<file path="src/rtl/sar_ctrl_pkg.sv">
// +----------------------------------------------------------------------+
// | sar_ctrl_pkg : shared state encoding and defaults for the SAR ctrl    |
// | Rev 1.0                                                               |
// +----------------------------------------------------------------------+
`default_nettype none

package sar_ctrl_pkg;

  localparam int SAR_N_BITS_DEF = 8;

  typedef enum logic [2:0] {
    ST_IDLE   = 3'd0,
    ST_SAMPLE = 3'd1,
    ST_TRIAL  = 3'd2,
    ST_WAIT   = 3'd3,
    ST_DONE   = 3'd4
  } sar_state_t;

endpackage

`default_nettype wire

</file>
<file path="src/rtl/sar_wait_timer.sv">
// +----------------------------------------------------------------------+
// | sar_wait_timer : loadable down-counter, flags the last allowed cycle  |
// | Rev 1.0                                                               |
// +----------------------------------------------------------------------+
`default_nettype none

module sar_wait_timer #(
  parameter int TIMEOUT = 15
) (
  input  logic clk,
  input  logic rst_n,
  input  logic load,
  input  logic run,
  output logic expired
);

  localparam int TW = $clog2(TIMEOUT + 1);

  logic [TW-1:0] r_count;

  always_ff @(posedge clk or negedge rst_n) begin
    if (!rst_n) begin
      r_count <= '0;
    end else if (load) begin
      r_count <= TW'(TIMEOUT);
    end else if (run && (r_count != '0)) begin
      r_count <= r_count - 1'b1;
    end
  end

  // High during the TIMEOUT-th running cycle after a load.
  assign expired = run && (r_count == TW'(1));

endmodule

`default_nettype wire

</file>
<file path="src/rtl/sar_ctrl.sv">
// +----------------------------------------------------------------------+
// | sar_ctrl : successive-approximation controller, MSB-first, one bit    |
// | per TRIAL/WAIT pair, with per-bit decision timeout. Rev 1.0           |
// +----------------------------------------------------------------------+
`default_nettype none

module sar_ctrl
  import sar_ctrl_pkg::*;
#(
  parameter int N_BITS        = SAR_N_BITS_DEF,
  parameter int SAMPLE_CYCLES = 2,
  parameter int TIMEOUT       = 15
) (
  input  logic              clk,
  input  logic              rst_n,
  input  logic              en,
  input  logic              start,
  input  logic              cmp_ready,
  input  logic              cmp_out,
  output logic              sample,
  output logic              cmp_trig,
  output logic [N_BITS-1:0] dac_code,
  output logic [N_BITS-1:0] data_out,
  output logic              data_valid,
  output logic              busy,
  output logic              timeout
);

  localparam int IW = (N_BITS > 1) ? $clog2(N_BITS) : 1;
  localparam int SW = $clog2(SAMPLE_CYCLES + 1);

  sar_state_t        r_state;
  logic [N_BITS-1:0] r_result;
  logic [IW-1:0]     r_bit;
  logic [SW-1:0]     r_samp_cnt;

  logic              w_tmr_expired;
  logic              w_decide;
  logic              w_decision;
  logic [N_BITS-1:0] w_result_upd;
  logic [N_BITS-1:0] w_next_trial;

  // TRIAL always precedes WAIT, so loading there arms the timer for WAIT entry.
  sar_wait_timer #(
    .TIMEOUT (TIMEOUT)
  ) u_wait_timer (
    .clk     (clk),
    .rst_n   (rst_n),
    .load    (r_state == ST_TRIAL),
    .run     (r_state == ST_WAIT),
    .expired (w_tmr_expired)
  );

  // A real decision beats an expiring timer in the same cycle.
  assign w_decide   = (r_state == ST_WAIT) && (cmp_ready || w_tmr_expired);
  assign w_decision = cmp_ready ? cmp_out : 1'b0;

  always_comb begin
    w_result_upd        = r_result;
    w_result_upd[r_bit] = w_decision;
  end

  assign w_next_trial = w_result_upd | (N_BITS'(1) << (r_bit - 1'b1));

  always_ff @(posedge clk or negedge rst_n) begin
    if (!rst_n) begin
      r_state    <= ST_IDLE;
      r_result   <= '0;
      r_bit      <= '0;
      r_samp_cnt <= '0;
      sample     <= 1'b0;
      cmp_trig   <= 1'b0;
      dac_code   <= '0;
      data_out   <= '0;
      data_valid <= 1'b0;
      busy       <= 1'b0;
      timeout    <= 1'b0;
    end else begin
      cmp_trig   <= 1'b0;
      data_valid <= 1'b0;
      if (!en) begin
        r_state  <= ST_IDLE;
        sample   <= 1'b0;
        busy     <= 1'b0;
        dac_code <= '0;
      end else begin
        case (r_state)
          ST_IDLE: begin
            if (start) begin
              r_state    <= ST_SAMPLE;
              sample     <= 1'b1;
              busy       <= 1'b1;
              r_result   <= '0;
              timeout    <= 1'b0;
              r_bit      <= '0;
              r_samp_cnt <= SW'(SAMPLE_CYCLES - 1);
            end
          end
          ST_SAMPLE: begin
            if (r_samp_cnt == '0) begin
              r_state  <= ST_TRIAL;
              sample   <= 1'b0;
              r_bit    <= IW'(N_BITS - 1);
              cmp_trig <= 1'b1;
              dac_code <= N_BITS'(1) << (N_BITS - 1);
            end else begin
              r_samp_cnt <= r_samp_cnt - 1'b1;
            end
          end
          ST_TRIAL: begin
            r_state <= ST_WAIT;
          end
          ST_WAIT: begin
            if (w_decide) begin
              r_result <= w_result_upd;
              if (!cmp_ready) begin
                timeout <= 1'b1;
              end
              if (r_bit == '0) begin
                r_state    <= ST_DONE;
                data_out   <= w_result_upd;
                data_valid <= 1'b1;
              end else begin
                r_state  <= ST_TRIAL;
                r_bit    <= r_bit - 1'b1;
                cmp_trig <= 1'b1;
                dac_code <= w_next_trial;
              end
            end
          end
          ST_DONE: begin
            r_state <= ST_IDLE;
            busy    <= 1'b0;
          end
          default: begin
            r_state <= ST_IDLE;
            busy    <= 1'b0;
          end
        endcase
      end
    end
  end

endmodule

`default_nettype wire
</file>
<file path="config.mk">
export PLATFORM = asap7
export DESIGN_NAME = sar_ctrl
export DESIGN_NICKNAME = d
export VERILOG_FILES = /design/src/rtl/sar_ctrl_pkg.sv /design/src/rtl/sar_wait_timer.sv /design/src/rtl/sar_ctrl.sv
export SDC_FILE = /design/constraint.sdc
export NUM_CORES = 1
export LEC_CHECK = 0
export ABC_AREA = 1
export BUFFER_PORTS_ARGS = -buffer_cell BUFx2_ASAP7_75t_R
export CAP_MARGIN = 20
export CELL_PAD_IN_SITES_DETAIL_PLACEMENT = 0
export CELL_PAD_IN_SITES_GLOBAL_PLACEMENT = 2
export CORE_UTILIZATION = 40
export CORNER = TC
export CTS_CLUSTER_SIZE = 16
export DETAILED_ROUTE_END_ITERATION = 12
export PLACE_DENSITY_LB_ADDON = 0.1
export SLEW_MARGIN = 10
export SYNTH_ARGS = -nofsm -noshare
export SYNTH_HDL_FRONTEND = slang
export SYNTH_SLANG_ARGS = --single-unit
</file>
<file path="constraint.sdc">
# times in ps, capacitances in fF
create_clock -name clk -period 390 [get_ports clk]
set_clock_uncertainty 10 [all_clocks]
set_input_delay 58.5 -clock clk [delete_from_list [all_inputs] [get_ports clk]]
set_output_delay 58.5 -clock clk [all_outputs]
set_load 0.5 [all_outputs]
</file>
==> results of run 1 <==
## worst max-delay path by stage
stage	cells after the start	slack, ps	endpoint	from
after global routing	8	32	dac_code[7]	r_state[0]
after floorplan	8	86	data_out[7]	r_state[0]
after global placement	7	59	dac_code[7]	r_state[1]
final	8	51	dac_code[7]	r_state[0]
after detailed placement	8	54	dac_code[7]	r_state[0]
after CTS	8	50	dac_code[7]	r_state[0]
## registers in the layout (all words and copies together), names as in the netlist, 2 cells and up
| signal | flops |
|---|---|
| u_wait_timer.r_count | 4 |
| r_samp_cnt | 2 |
| r_state | 3 |
| r_result | 8 |
| r_bit | 3 |
| data_out | 8 |
| dac_code | 8 |
## layout by cell type, fill, tap and decap left out, types with 6 or more instances in the layout
cell / Yosys / routed
NOR2x1: 31 / 31
OR3x1: 6 / 6
OA21x2: 7 / 7
AO21x1: 7 / 7
NAND3x1: 7 / 7
BUFx2: 4 / 31
AND2x2: 7 / 7
NAND2x1: 55 / 55
OAI21x1: 45 / 45
TIEHIx1: 1 / 41
DFFASRHQNx1: 41 / 41
INVx1: 51 / 51
AOI21x1: 17 / 17
## worst max-delay path: cells and delay by family (launching register included)
family	cells	cell delay [ps]
and+or+nand+nor	4	98
DFF	1	89
AOI/OAI and AO/OA	2	68
buffers and inverters	2	54
## cells in the mapped netlist
master | count | area, µm²
AND2x2 | 7 | 0.612
AND3x1 | 4 | 0.350
AND4x1 | 1 | 0.102
AO21x1 | 7 | 0.612
AOI21x1 | 17 | 1.98
BUFx12f | 1 | 0.262
BUFx2 | 4 | 0.292
BUFx3 | 3 | 0.262
BUFx6f | 1 | 0.146
DFFASRHQNx1 | 41 | 15.5
INVx1 | 51 | 2.23
INVx2 | 5 | 0.292
NAND2x1 | 55 | 4.81
NAND2x2 | 3 | 0.437
NAND3x1 | 7 | 1.12
NOR2x1 | 31 | 2.71
NOR2x2 | 1 | 0.146
OA211x2 | 1 | 0.117
OA21x2 | 7 | 0.714
OAI21x1 | 45 | 5.25
OR2x2 | 1 | 0.0875
OR3x1 | 6 | 0.525
TIEHIx1 | 1 | 0.0437
XOR2x2 | 1 | 0.160
## cell families after synthesis
group / after synthesis / share of synthesized area (%)
AOI/OAI and AO/OA: 77 / 22.4
xor gates and xnor gates: 1 / 0.413
DFF: 41 / 40.0
and+or+nand+nor: 116 / 28.1
buffers and inverters: 65 / 8.98
other: 1 / 0.113
## cell type report
type,instances,area [µm²],area share [%]
multi-input combinational,194,19.7,44.0
sequential,41,15.5,34.6
inverter,56,2.52,5.62
timing repair buffer,30,2.25,5.00
tap,72,2.10,4.68
tie,41,1.79,4.00
clock buffer,8,0.919,2.05
## power by group
group / switching, mW / leakage [nW] / internal (mW)
clock: 0.0412 / 1.13 / 0.0409
combinational: 0.178 / 22.9 / 0.0845
sequential: 0.0285 / 6.29 / 0.123
total: 0.248 / 30.3 / 0.248
## per-layer routing
layer  track usage, %  share of wire, %  up-vias  wire length [µm]
M5               1.54               2.2        0                16
M3               11.5                44       82               319
M4               1.66               6.0       17                43
M7                  0                 0        -                 0
M2               17.5                47     1423               338
M6                  0                 0        0                 0
M1                  -                 -     1028                 -
## through the flow
stage	power (mW)	cell area (µm²)	util, %	hold WS (ps)	cells
after detailed placement	0.419	43.9	46.3	48.8	434
after global placement	0.420	43.9	46.3	48.1	434
after global routing	0.520	44.9	47.2	21.9	442
after floorplan	0.380	40.6	-	27.3	341
after CTS	0.501	44.9	47.2	22.4	442
final	0.496	44.9	47.2	23.9	442
==> impl_metrics.csv, run 1 <==
group,metric,value,unit
outcome,status,"finished, final reports clean",
route,drt-wirelength-per-cell,1.62,µm
worst_hold_path,whs_endpoint,"cmp_trig",
die,rows,36,
place,port_buffers,26,
yosys,synth_area,38.8,µm²
route,drtAntennaViolNets,0,
route,first_pass_iters,3,
die,fp.dieW,11.9,µm
route,drc_errors,0,
layout,n_antenna_cell,0,
worst_setup_path,cp_slowest_cell,"DFFASRHQNx1",
grt,overflow,0,
grt,grt_usage,6.53,%
layout,n_fill_cell,510,
yosys,ys_seq_elements,41,
yosys,yosys_warnings,1,
place,gp_congestion,0.544,
sta,relSlewSlack,41.7,%
sta,finalMaxSlewViolations,0,
sta,final-setup-viol-count,0,
worst_hold_path,min-delay-start,"en",
clocking,htree_levels,2,
clocking,cts_root_buf,"BUFx2",
grt,grt_pass1_vias,2254,
layout,nNetsFinal,375,
route,num_vias,2550,
clocking,cts_resized,0,
sta,worst_slew_pin_slew,186,ps
sta,fmax,2950,MHz
power,power.density,11100,nW/µm²
clocking,cts_buffers,5,
worst_setup_path,path_cells,"INVx2, NAND2x2, NOR2x2, INVx2, OAI21x1, OAI21x1, NAND2x1, NAND2x1",
sta,rsz0062_at_grt,"no",
worst_hold_path,hp-class,"input port to flop",
clocking,clockBufferDepth,2,
clocking,cts_tree,"built",
sta,hold_violations,0,
die,core,95.0,µm²
grt,grt_pass1_wl,1.15,mm
worst_setup_path,path_class,"flop to flop",
layout,syn2layout_area_growth,15.6,%
yosys,synth_cells,301,
route,viasPerCell,5.77,
power,ir_drop,0.00271,V
worst_setup_path,cpPeakStageDelay,89,ps
worst_setup_path,cp_data_required_time,416,ps
clocking,postCtsHoldBufs,0,
die,die_h,11.9,µm
worst_hold_path,worst_hold_path.num_cells,2,
sta,setup-tns-final,0,ps
clocking,path_clk_slew,38,ps
worst_setup_path,r2r_setup_slack,51,ps
worst_setup_path,reg2reg_from,"r_state[0]",
worst_setup_path,cp.arrival,365,ps
power,p_leak,30.3,nW
worst_setup_path,path_max_fanout,8,
clocking,cts_setup_buffers,0,
sta,fin_ws,50.5,ps
sta,min_period,339,ps
job,maxCapViolations,0,
route,routed_wl,717,µm
worst_setup_path,rr_endpoint,"dac_code[7]",
sta,post-route-period-util,87.0,%
route,dr.first_iter.drc_count,45,
yosys,synth_cell_types,24,
worst_setup_path,cp-start-kind,"flop",
worst_setup_path,r2r_cells,8,
place,hpwl,551,µm
layout,drive_gt1_share,17.3,%
grt,grt_max_degree,42,
clocking,clk_latency,55,ps
yosys,syn_area_per_cell,0.129,µm²
yosys,yosysSeqAreaShare,40.0,%
worst_setup_path,crit_path_end_kind,"flop",
place,dp_slack,54.4,ps
die,start_util,40.9,%
clocking,cts_sinks,41,
die,num_io_pins,27,
die,die_area,140,µm²
(Power assumes the default switching activity.)
==> run 2: changes to the inputs <==
--- a/config.mk
+++ b/config.mk
@@ -10,7 +10,7 @@
 export CAP_MARGIN = 20
 export CELL_PAD_IN_SITES_DETAIL_PLACEMENT = 0
 export CELL_PAD_IN_SITES_GLOBAL_PLACEMENT = 2
-export CORE_UTILIZATION = 40
+export CORE_UTILIZATION = 35
 export CORNER = TC
 export CTS_CLUSTER_SIZE = 16
 export DETAILED_ROUTE_END_ITERATION = 12
==> run 2 against run 1 <==
Power decreased by 0.62%. Critical path depth unchanged. Hold slack worse by 4.2 ps. Register-to-register slack worse by 17 ps. Critical endpoint is now data_out[1]. Largest cell class unchanged.
==> impl_metrics.csv, run 2 (synthesis results as in run 1) <==
group,metric,value,unit
sta,post-route-period-util,91.4,%
worst_hold_path,worst_hold_path.num_cells,2,
worst_setup_path,cp_data_required_time,416,ps
die,num_io_pins,27,
die,fp.dieW,12.5,µm
power,combPwrFrac,53.2,%
grt,grt_pass1_vias,2344,
sta,relSlewSlack,42.0,%
die,rows,38,
grt,grt_pass1_wl,1.19,mm
layout,drive_gt1_share,17.1,%
power,power.density,11000,nW/µm²
power,power_frac_clock,16.1,%
worst_setup_path,path_class,"flop to flop",
die,core,107,µm²
route,first_pass_iters,3,
grt,overflow,0,
place,dp_slack,40.4,ps
place,dpl.cell_count,437,
route,drtAntennaViolNets,0,
clocking,path_clk_slew,42,ps
power,pwr-share-seq,30.7,%
worst_setup_path,cpPeakStageDelay,90,ps
clocking,cts_resized,0,
worst_setup_path,path_max_fanout,18,
worst_setup_path,r2r_cells,8,
sta,fmax,2800,MHz
clocking,cts_sinks,41,
route,dr.first_iter.drc_count,47,
worst_hold_path,min-delay-start,"en",
layout,nNetsFinal,374,
place,hpwl,578,µm
power,switchingPower,0.249,mW
power,fin_total_pwr,0.493,mW
layout,final_common_cell,"NAND2x1",
clocking,cts_root_buf,"BUFx2",
worst_setup_path,reg2reg_from,"r_state[0]",
power,ir_drop,0.00373,V
layout,layout_common_cells,"NAND2x1, INVx1, OAI21x1",
worst_setup_path,cp.arrival,383,ps
layout,fin_cells,445,
clocking,postCtsHoldBufs,0,
route,num_vias,2520,
sta,min_period,357,ps
power,p_leak,30.0,nW
die,die_h,12.5,µm
worst_setup_path,crit_path_end_kind,"flop",
route,drc_errors,0,
grt,grt_use_m3,10.7,%
grt,use_m2,16.7,%
clocking,cts_setup_buffers,0,
die,die_area,157,µm²
worst_setup_path,path_cells,"INVx2, NAND2x2, NOR2x2, NAND2x2, OR3x1, BUFx3, NAND2x1, OAI21x1",
layout,top_regs,"dac_code (8), data_out (8), r_result (8)",
layout,n_antenna_cell,0,
worst_setup_path,cp-start-kind,"flop",
worst_setup_path,startpoint,"r_state[0]",
route,drt-wirelength-per-cell,1.65,µm
worst_setup_path,cpMostUsedCell,"NAND2x2",
worst_setup_path,cp_slowest_cell,"DFFASRHQNx1",
layout,syn2layout_area_growth,15.5,%
grt,grt_max_degree,42,
power,swShare,50.5,%
route,routed_wl,734,µm
power,internal_power,0.244,mW
clocking,cts_tree,"built",
sta,rsz0062_at_grt,"no",
clocking,clockBufferDepth,2,
grt,grtUsagem4,1.51,%
clocking,clk_latency,57,ps
sta,setup-tns-final,0,ps
route,viasPerCell,5.66,
clocking,htree_levels,2,
sta,fin_ws,33.4,ps
outcome,status,"finished, final reports clean",
worst_hold_path,hp-class,"input port to flop",
sta,worst_slew_pin_slew,186,ps
die,start_util,36.1,%
sta,finalMaxSlewViolations,0,
job,maxCapViolations,0,
grt,grt_usage,6.18,%
sta,hold_violations,0,
place,port_buffers,26,
clocking,cts_buffers,5,
sta,final-setup-viol-count,0,
place,gp_congestion,0.534,
grt,top_usage_layer,"M2",
-- run 2: cell types whose count changed in the layout (fill, tap and decap cells not counted), sizes merged --
cell	delta
BUF	-1
-- run 2: stage by stage --
step           instance area, µm²  hold WS (ps)  utilization [%]
3_3_place_gp                 44.0          48.1             40.9
5_1_grt                      44.8          18.7             41.7
6_report                     44.8          19.7             41.7
2_1_floorplan                40.6          27.3                -
3_5_place_dp                 44.0          48.5             40.9
4_1_cts                      44.8          20.4             41.7
-- run 2: final timing paths --
check                           slack [ps]                 endpoint
worst min-delay path                    20                 cmp_trig
max in group asynchronous              309  u_wait_timer.r_count[0]
worst max register to register          33              data_out[1]
worst max-delay path                    33              data_out[1]
min in group asynchronous               25              r_result[1]
worst min register to register          46                  timeout
-- run 2: power by group through the flow --
stage | clock network [mW] | registers [mW] | logic, mW
floorplan | 0 | 0.141 | 0.239
global placement | 0 | 0.155 | 0.266
detailed placement | 0 | 0.155 | 0.264
CTS | 0.0813 | 0.151 | 0.265
global route | 0.0851 | 0.154 | 0.279
finish | 0.0795 | 0.151 | 0.262
-- run 2: area by class of cell --
cell class | count | area [µm²]
Fill cell | 610 | 62.7
Multi-Input combinational cell | 194 | 19.7
Sequential cell | 41 | 15.5
Inverter | 56 | 2.52
Tap cell | 76 | 2.22
Timing Repair Buffer | 29 | 2.16
Tie cell | 41 | 1.79
Clock buffer | 8 | 0.846
-- run 2: worst max-delay path, delay by kind of cell, from the launching register on --
kind                   cells  cell delay, ps
AOI/OAI and AO/OA          1              11
and+or+nand+nor            5             149
DFF                        1              90
buffers and inverters      2              69
-- run 2: layer usage --
layer,routed length [µm],vias to the layer above
M5,16,0
M3,313,77
M7,0,-
M1,-,1026
M4,48,16
M6,0,0
M2,355,1401
==> run 3: changes to the inputs <==
--- a/config.mk
+++ b/config.mk
@@ -5,9 +5,7 @@
 export SDC_FILE = /design/constraint.sdc
 export NUM_CORES = 1
 export LEC_CHECK = 0
-export ABC_AREA = 1
 export BUFFER_PORTS_ARGS = -buffer_cell BUFx2_ASAP7_75t_R
-export CAP_MARGIN = 20
 export CELL_PAD_IN_SITES_DETAIL_PLACEMENT = 0
 export CELL_PAD_IN_SITES_GLOBAL_PLACEMENT = 2
 export CORE_UTILIZATION = 35
==> run 3 against run 2 <==
Synthesized area decreased by 13%. Critical endpoint is now r_result[0]. Design area decreased by 13%. Critical path depth shrank 3. Largest cell class is now registers. Largest power group unchanged. Critical path type unchanged. Sequential power grew 20%. Setup slack gained 26 ps. Synthesized cell count fell by 23%.
==> impl_metrics.csv, run 3 <==
group,metric,value,unit
yosys,synth_cell_types,39,
clocking,htree_levels,2,
sta,worst_slew_pin_slew,179,ps
yosys,ys_seq_elements,41,
grt,grt_pass1_vias,2095,
route,wl_m3,343,µm
worst_hold_path,hp-class,"input port to asynchronous set/reset pin",
yosys,yosysSeqAreaShare,46.0,%
sta,finalMaxSlewViolations,0,
worst_setup_path,path_max_fanout,13,
clocking,cts_resized,0,
route,first_pass_iters,2,
worst_setup_path,reg2reg_from,"r_state[0]",
worst_setup_path,cp-start-kind,"flop",
power,power.density,12000,nW/µm²
grt,grt_pass1_wl,1.05,mm
clocking,postCtsHoldBufs,0,
place,port_buffers,26,
power,fin_total_pwr,0.467,mW
yosys,ys_top_cells_by_count,"DFFASRHQNx1, INVx1, OA21x2",
power,p_leak,26.3,nW
yosys,synthTopCellsByArea,"DFFASRHQNx1, OA21x2, OR3x1",
sta,final-setup-viol-count,0,
layout,fin_cells,370,
power,ir_drop,0.00248,V
sta,relSlewSlack,44.2,%
worst_setup_path,crit_path_end_kind,"flop",
worst_setup_path,path_class,"flop to flop",
route,drt-wirelength-per-cell,1.80,µm
sta,holdWs,19.9,ps
sta,rsz0062_at_grt,"no",
layout,n_fill_cell,512,
grt,grt_usage,5.93,%
route,dr.first_iter.drc_count,60,
job,maxCapViolations,0,
route,num_vias,2337,
clocking,cts_tree,"built",
layout,drive_gt1_share,27.2,%
yosys,ys.flop_type,"DFFASRHQNx1",
layout,syn2layout_area_growth,15.4,%
die,die_area,140,µm²
layout,top_regs,"dac_code (8), data_out (8), r_result (8)",
sta,hold_violations,0,
die,die_h,11.8,µm
yosys,synth_async_sr_flop_share,100,%
sta,fin_ws,59.5,ps
clocking,clk_latency,57,ps
die,num_io_pins,27,
layout,n_antenna_cell,0,
sta,setup-tns-final,0,ps
worst_setup_path,startpoint,"r_state[0]",
layout,nNetsFinal,303,
place,dp_slack,70.9,ps
place,gp_congestion,0.538,
clocking,clockBufferDepth,2,
outcome,status,"finished, final reports clean",
route,wl_m2,263,µm
route,drtAntennaViolNets,0,
clocking,path_clk_slew,43,ps
worst_setup_path,cp_data_required_time,419,ps
yosys,synth_area_leader_cell,"DFFASRHQNx1",
layout,layout_common_cells,"DFFASRHQNx1, TIEHIx1, INVx1",
clocking,cts_buffers,5,
clocking,cts_sinks,41,
sta,post-route-period-util,84.7,%
die,start_util,35.6,%
grt,overflow,0,
worst_setup_path,cp.arrival,360,ps
die,fp.dieW,11.8,µm
yosys,synth_area,33.8,µm²
grt,grt_max_degree,42,
sta,min_period,330,ps
route,drc_errors,0,
yosys,yosys_warnings,1,
place,hpwl,478,µm
die,rows,36,
place,dpl.cell_count,362,
clocking,cts_setup_buffers,0,
die,core,95.0,µm²
route,wl_m4,38,µm
yosys,synth_top_area_share,46.0,%
sta,fmax,3030,MHz
clocking,cts_root_buf,"BUFx2",
route,viasPerCell,6.32,
yosys,synth_cells,232,
yosys,syn_area_per_cell,0.146,µm²
yosys,yosysMostFrequentCell,"DFFASRHQNx1",
route,routed_wl,665,µm
## run 3: final timing paths
kind                       depth (start not counted)  slack [ps]                       to
setup / recovery                                   5          60              r_result[0]
setup reg to reg                                   5          60              r_result[0]
max in group asynchronous                          1         313  u_wait_timer.r_count[2]
min in group clk                                   2          21               r_state[2]
hold reg to reg                                    1          44              dac_code[5]
hold / removal                                     1          20              dac_code[4]
## run 3: per-layer routing
metal  share of wire, %  vias up  global-route usage [%]
M1                    -      887                       -
M2                   40     1333                    13.2
M3                   52       97                    12.4
M4                  5.7       20                    1.63
M5                  3.0        0                    1.63
M6                    0        0                       0
M7                    0        -                       0
## run 3: final cells by class
type	count	area (µm²)	share of cell area (%)
Timing Repair Buffer	31	2.33	5.98
Tie cell	41	1.79	4.60
Sequential cell	41	15.5	39.9
Inverter	35	1.63	4.19
Multi-Input combinational cell	142	15.0	38.4
Clock buffer	5	0.365	0.935
Clock inverter	3	0.262	0.673
Tap cell	72	2.10	5.39
## run 3: metrics by stage
step	instance area [µm²]	util, %
CTS	39.0	41.0
global placement	38.4	40.4
floorplan	35.5	-
global route	39.0	41.0
detailed placement	38.4	40.4
finish	39.0	41.0
## run 3: cells by family (layout without fill, tap and decap cells)
logic type	Yosys count	after routing	synth area share (%)
buffers and inverters	48	74	9.58
other	1	41	0.129
DFF	41	41	46.0
and+or+nand+nor	69	69	20.0
AOI/OAI and AO/OA	73	73	24.3
## run 3: critical path, stage by stage (launching register included)
cell and delay [ps]:
DFFASRHQNx1 110, NAND2x2 37, OA31x2 44, OA221x2 46, AND5x1 46, AO21x2 18
## run 3: power breakdown
part	switching [mW]	internal (mW)	total, mW
Sequential	0.0294	0.152	0.181
Combinational	0.124	0.0979	0.222
Clock	0.0466	0.0172	0.0638
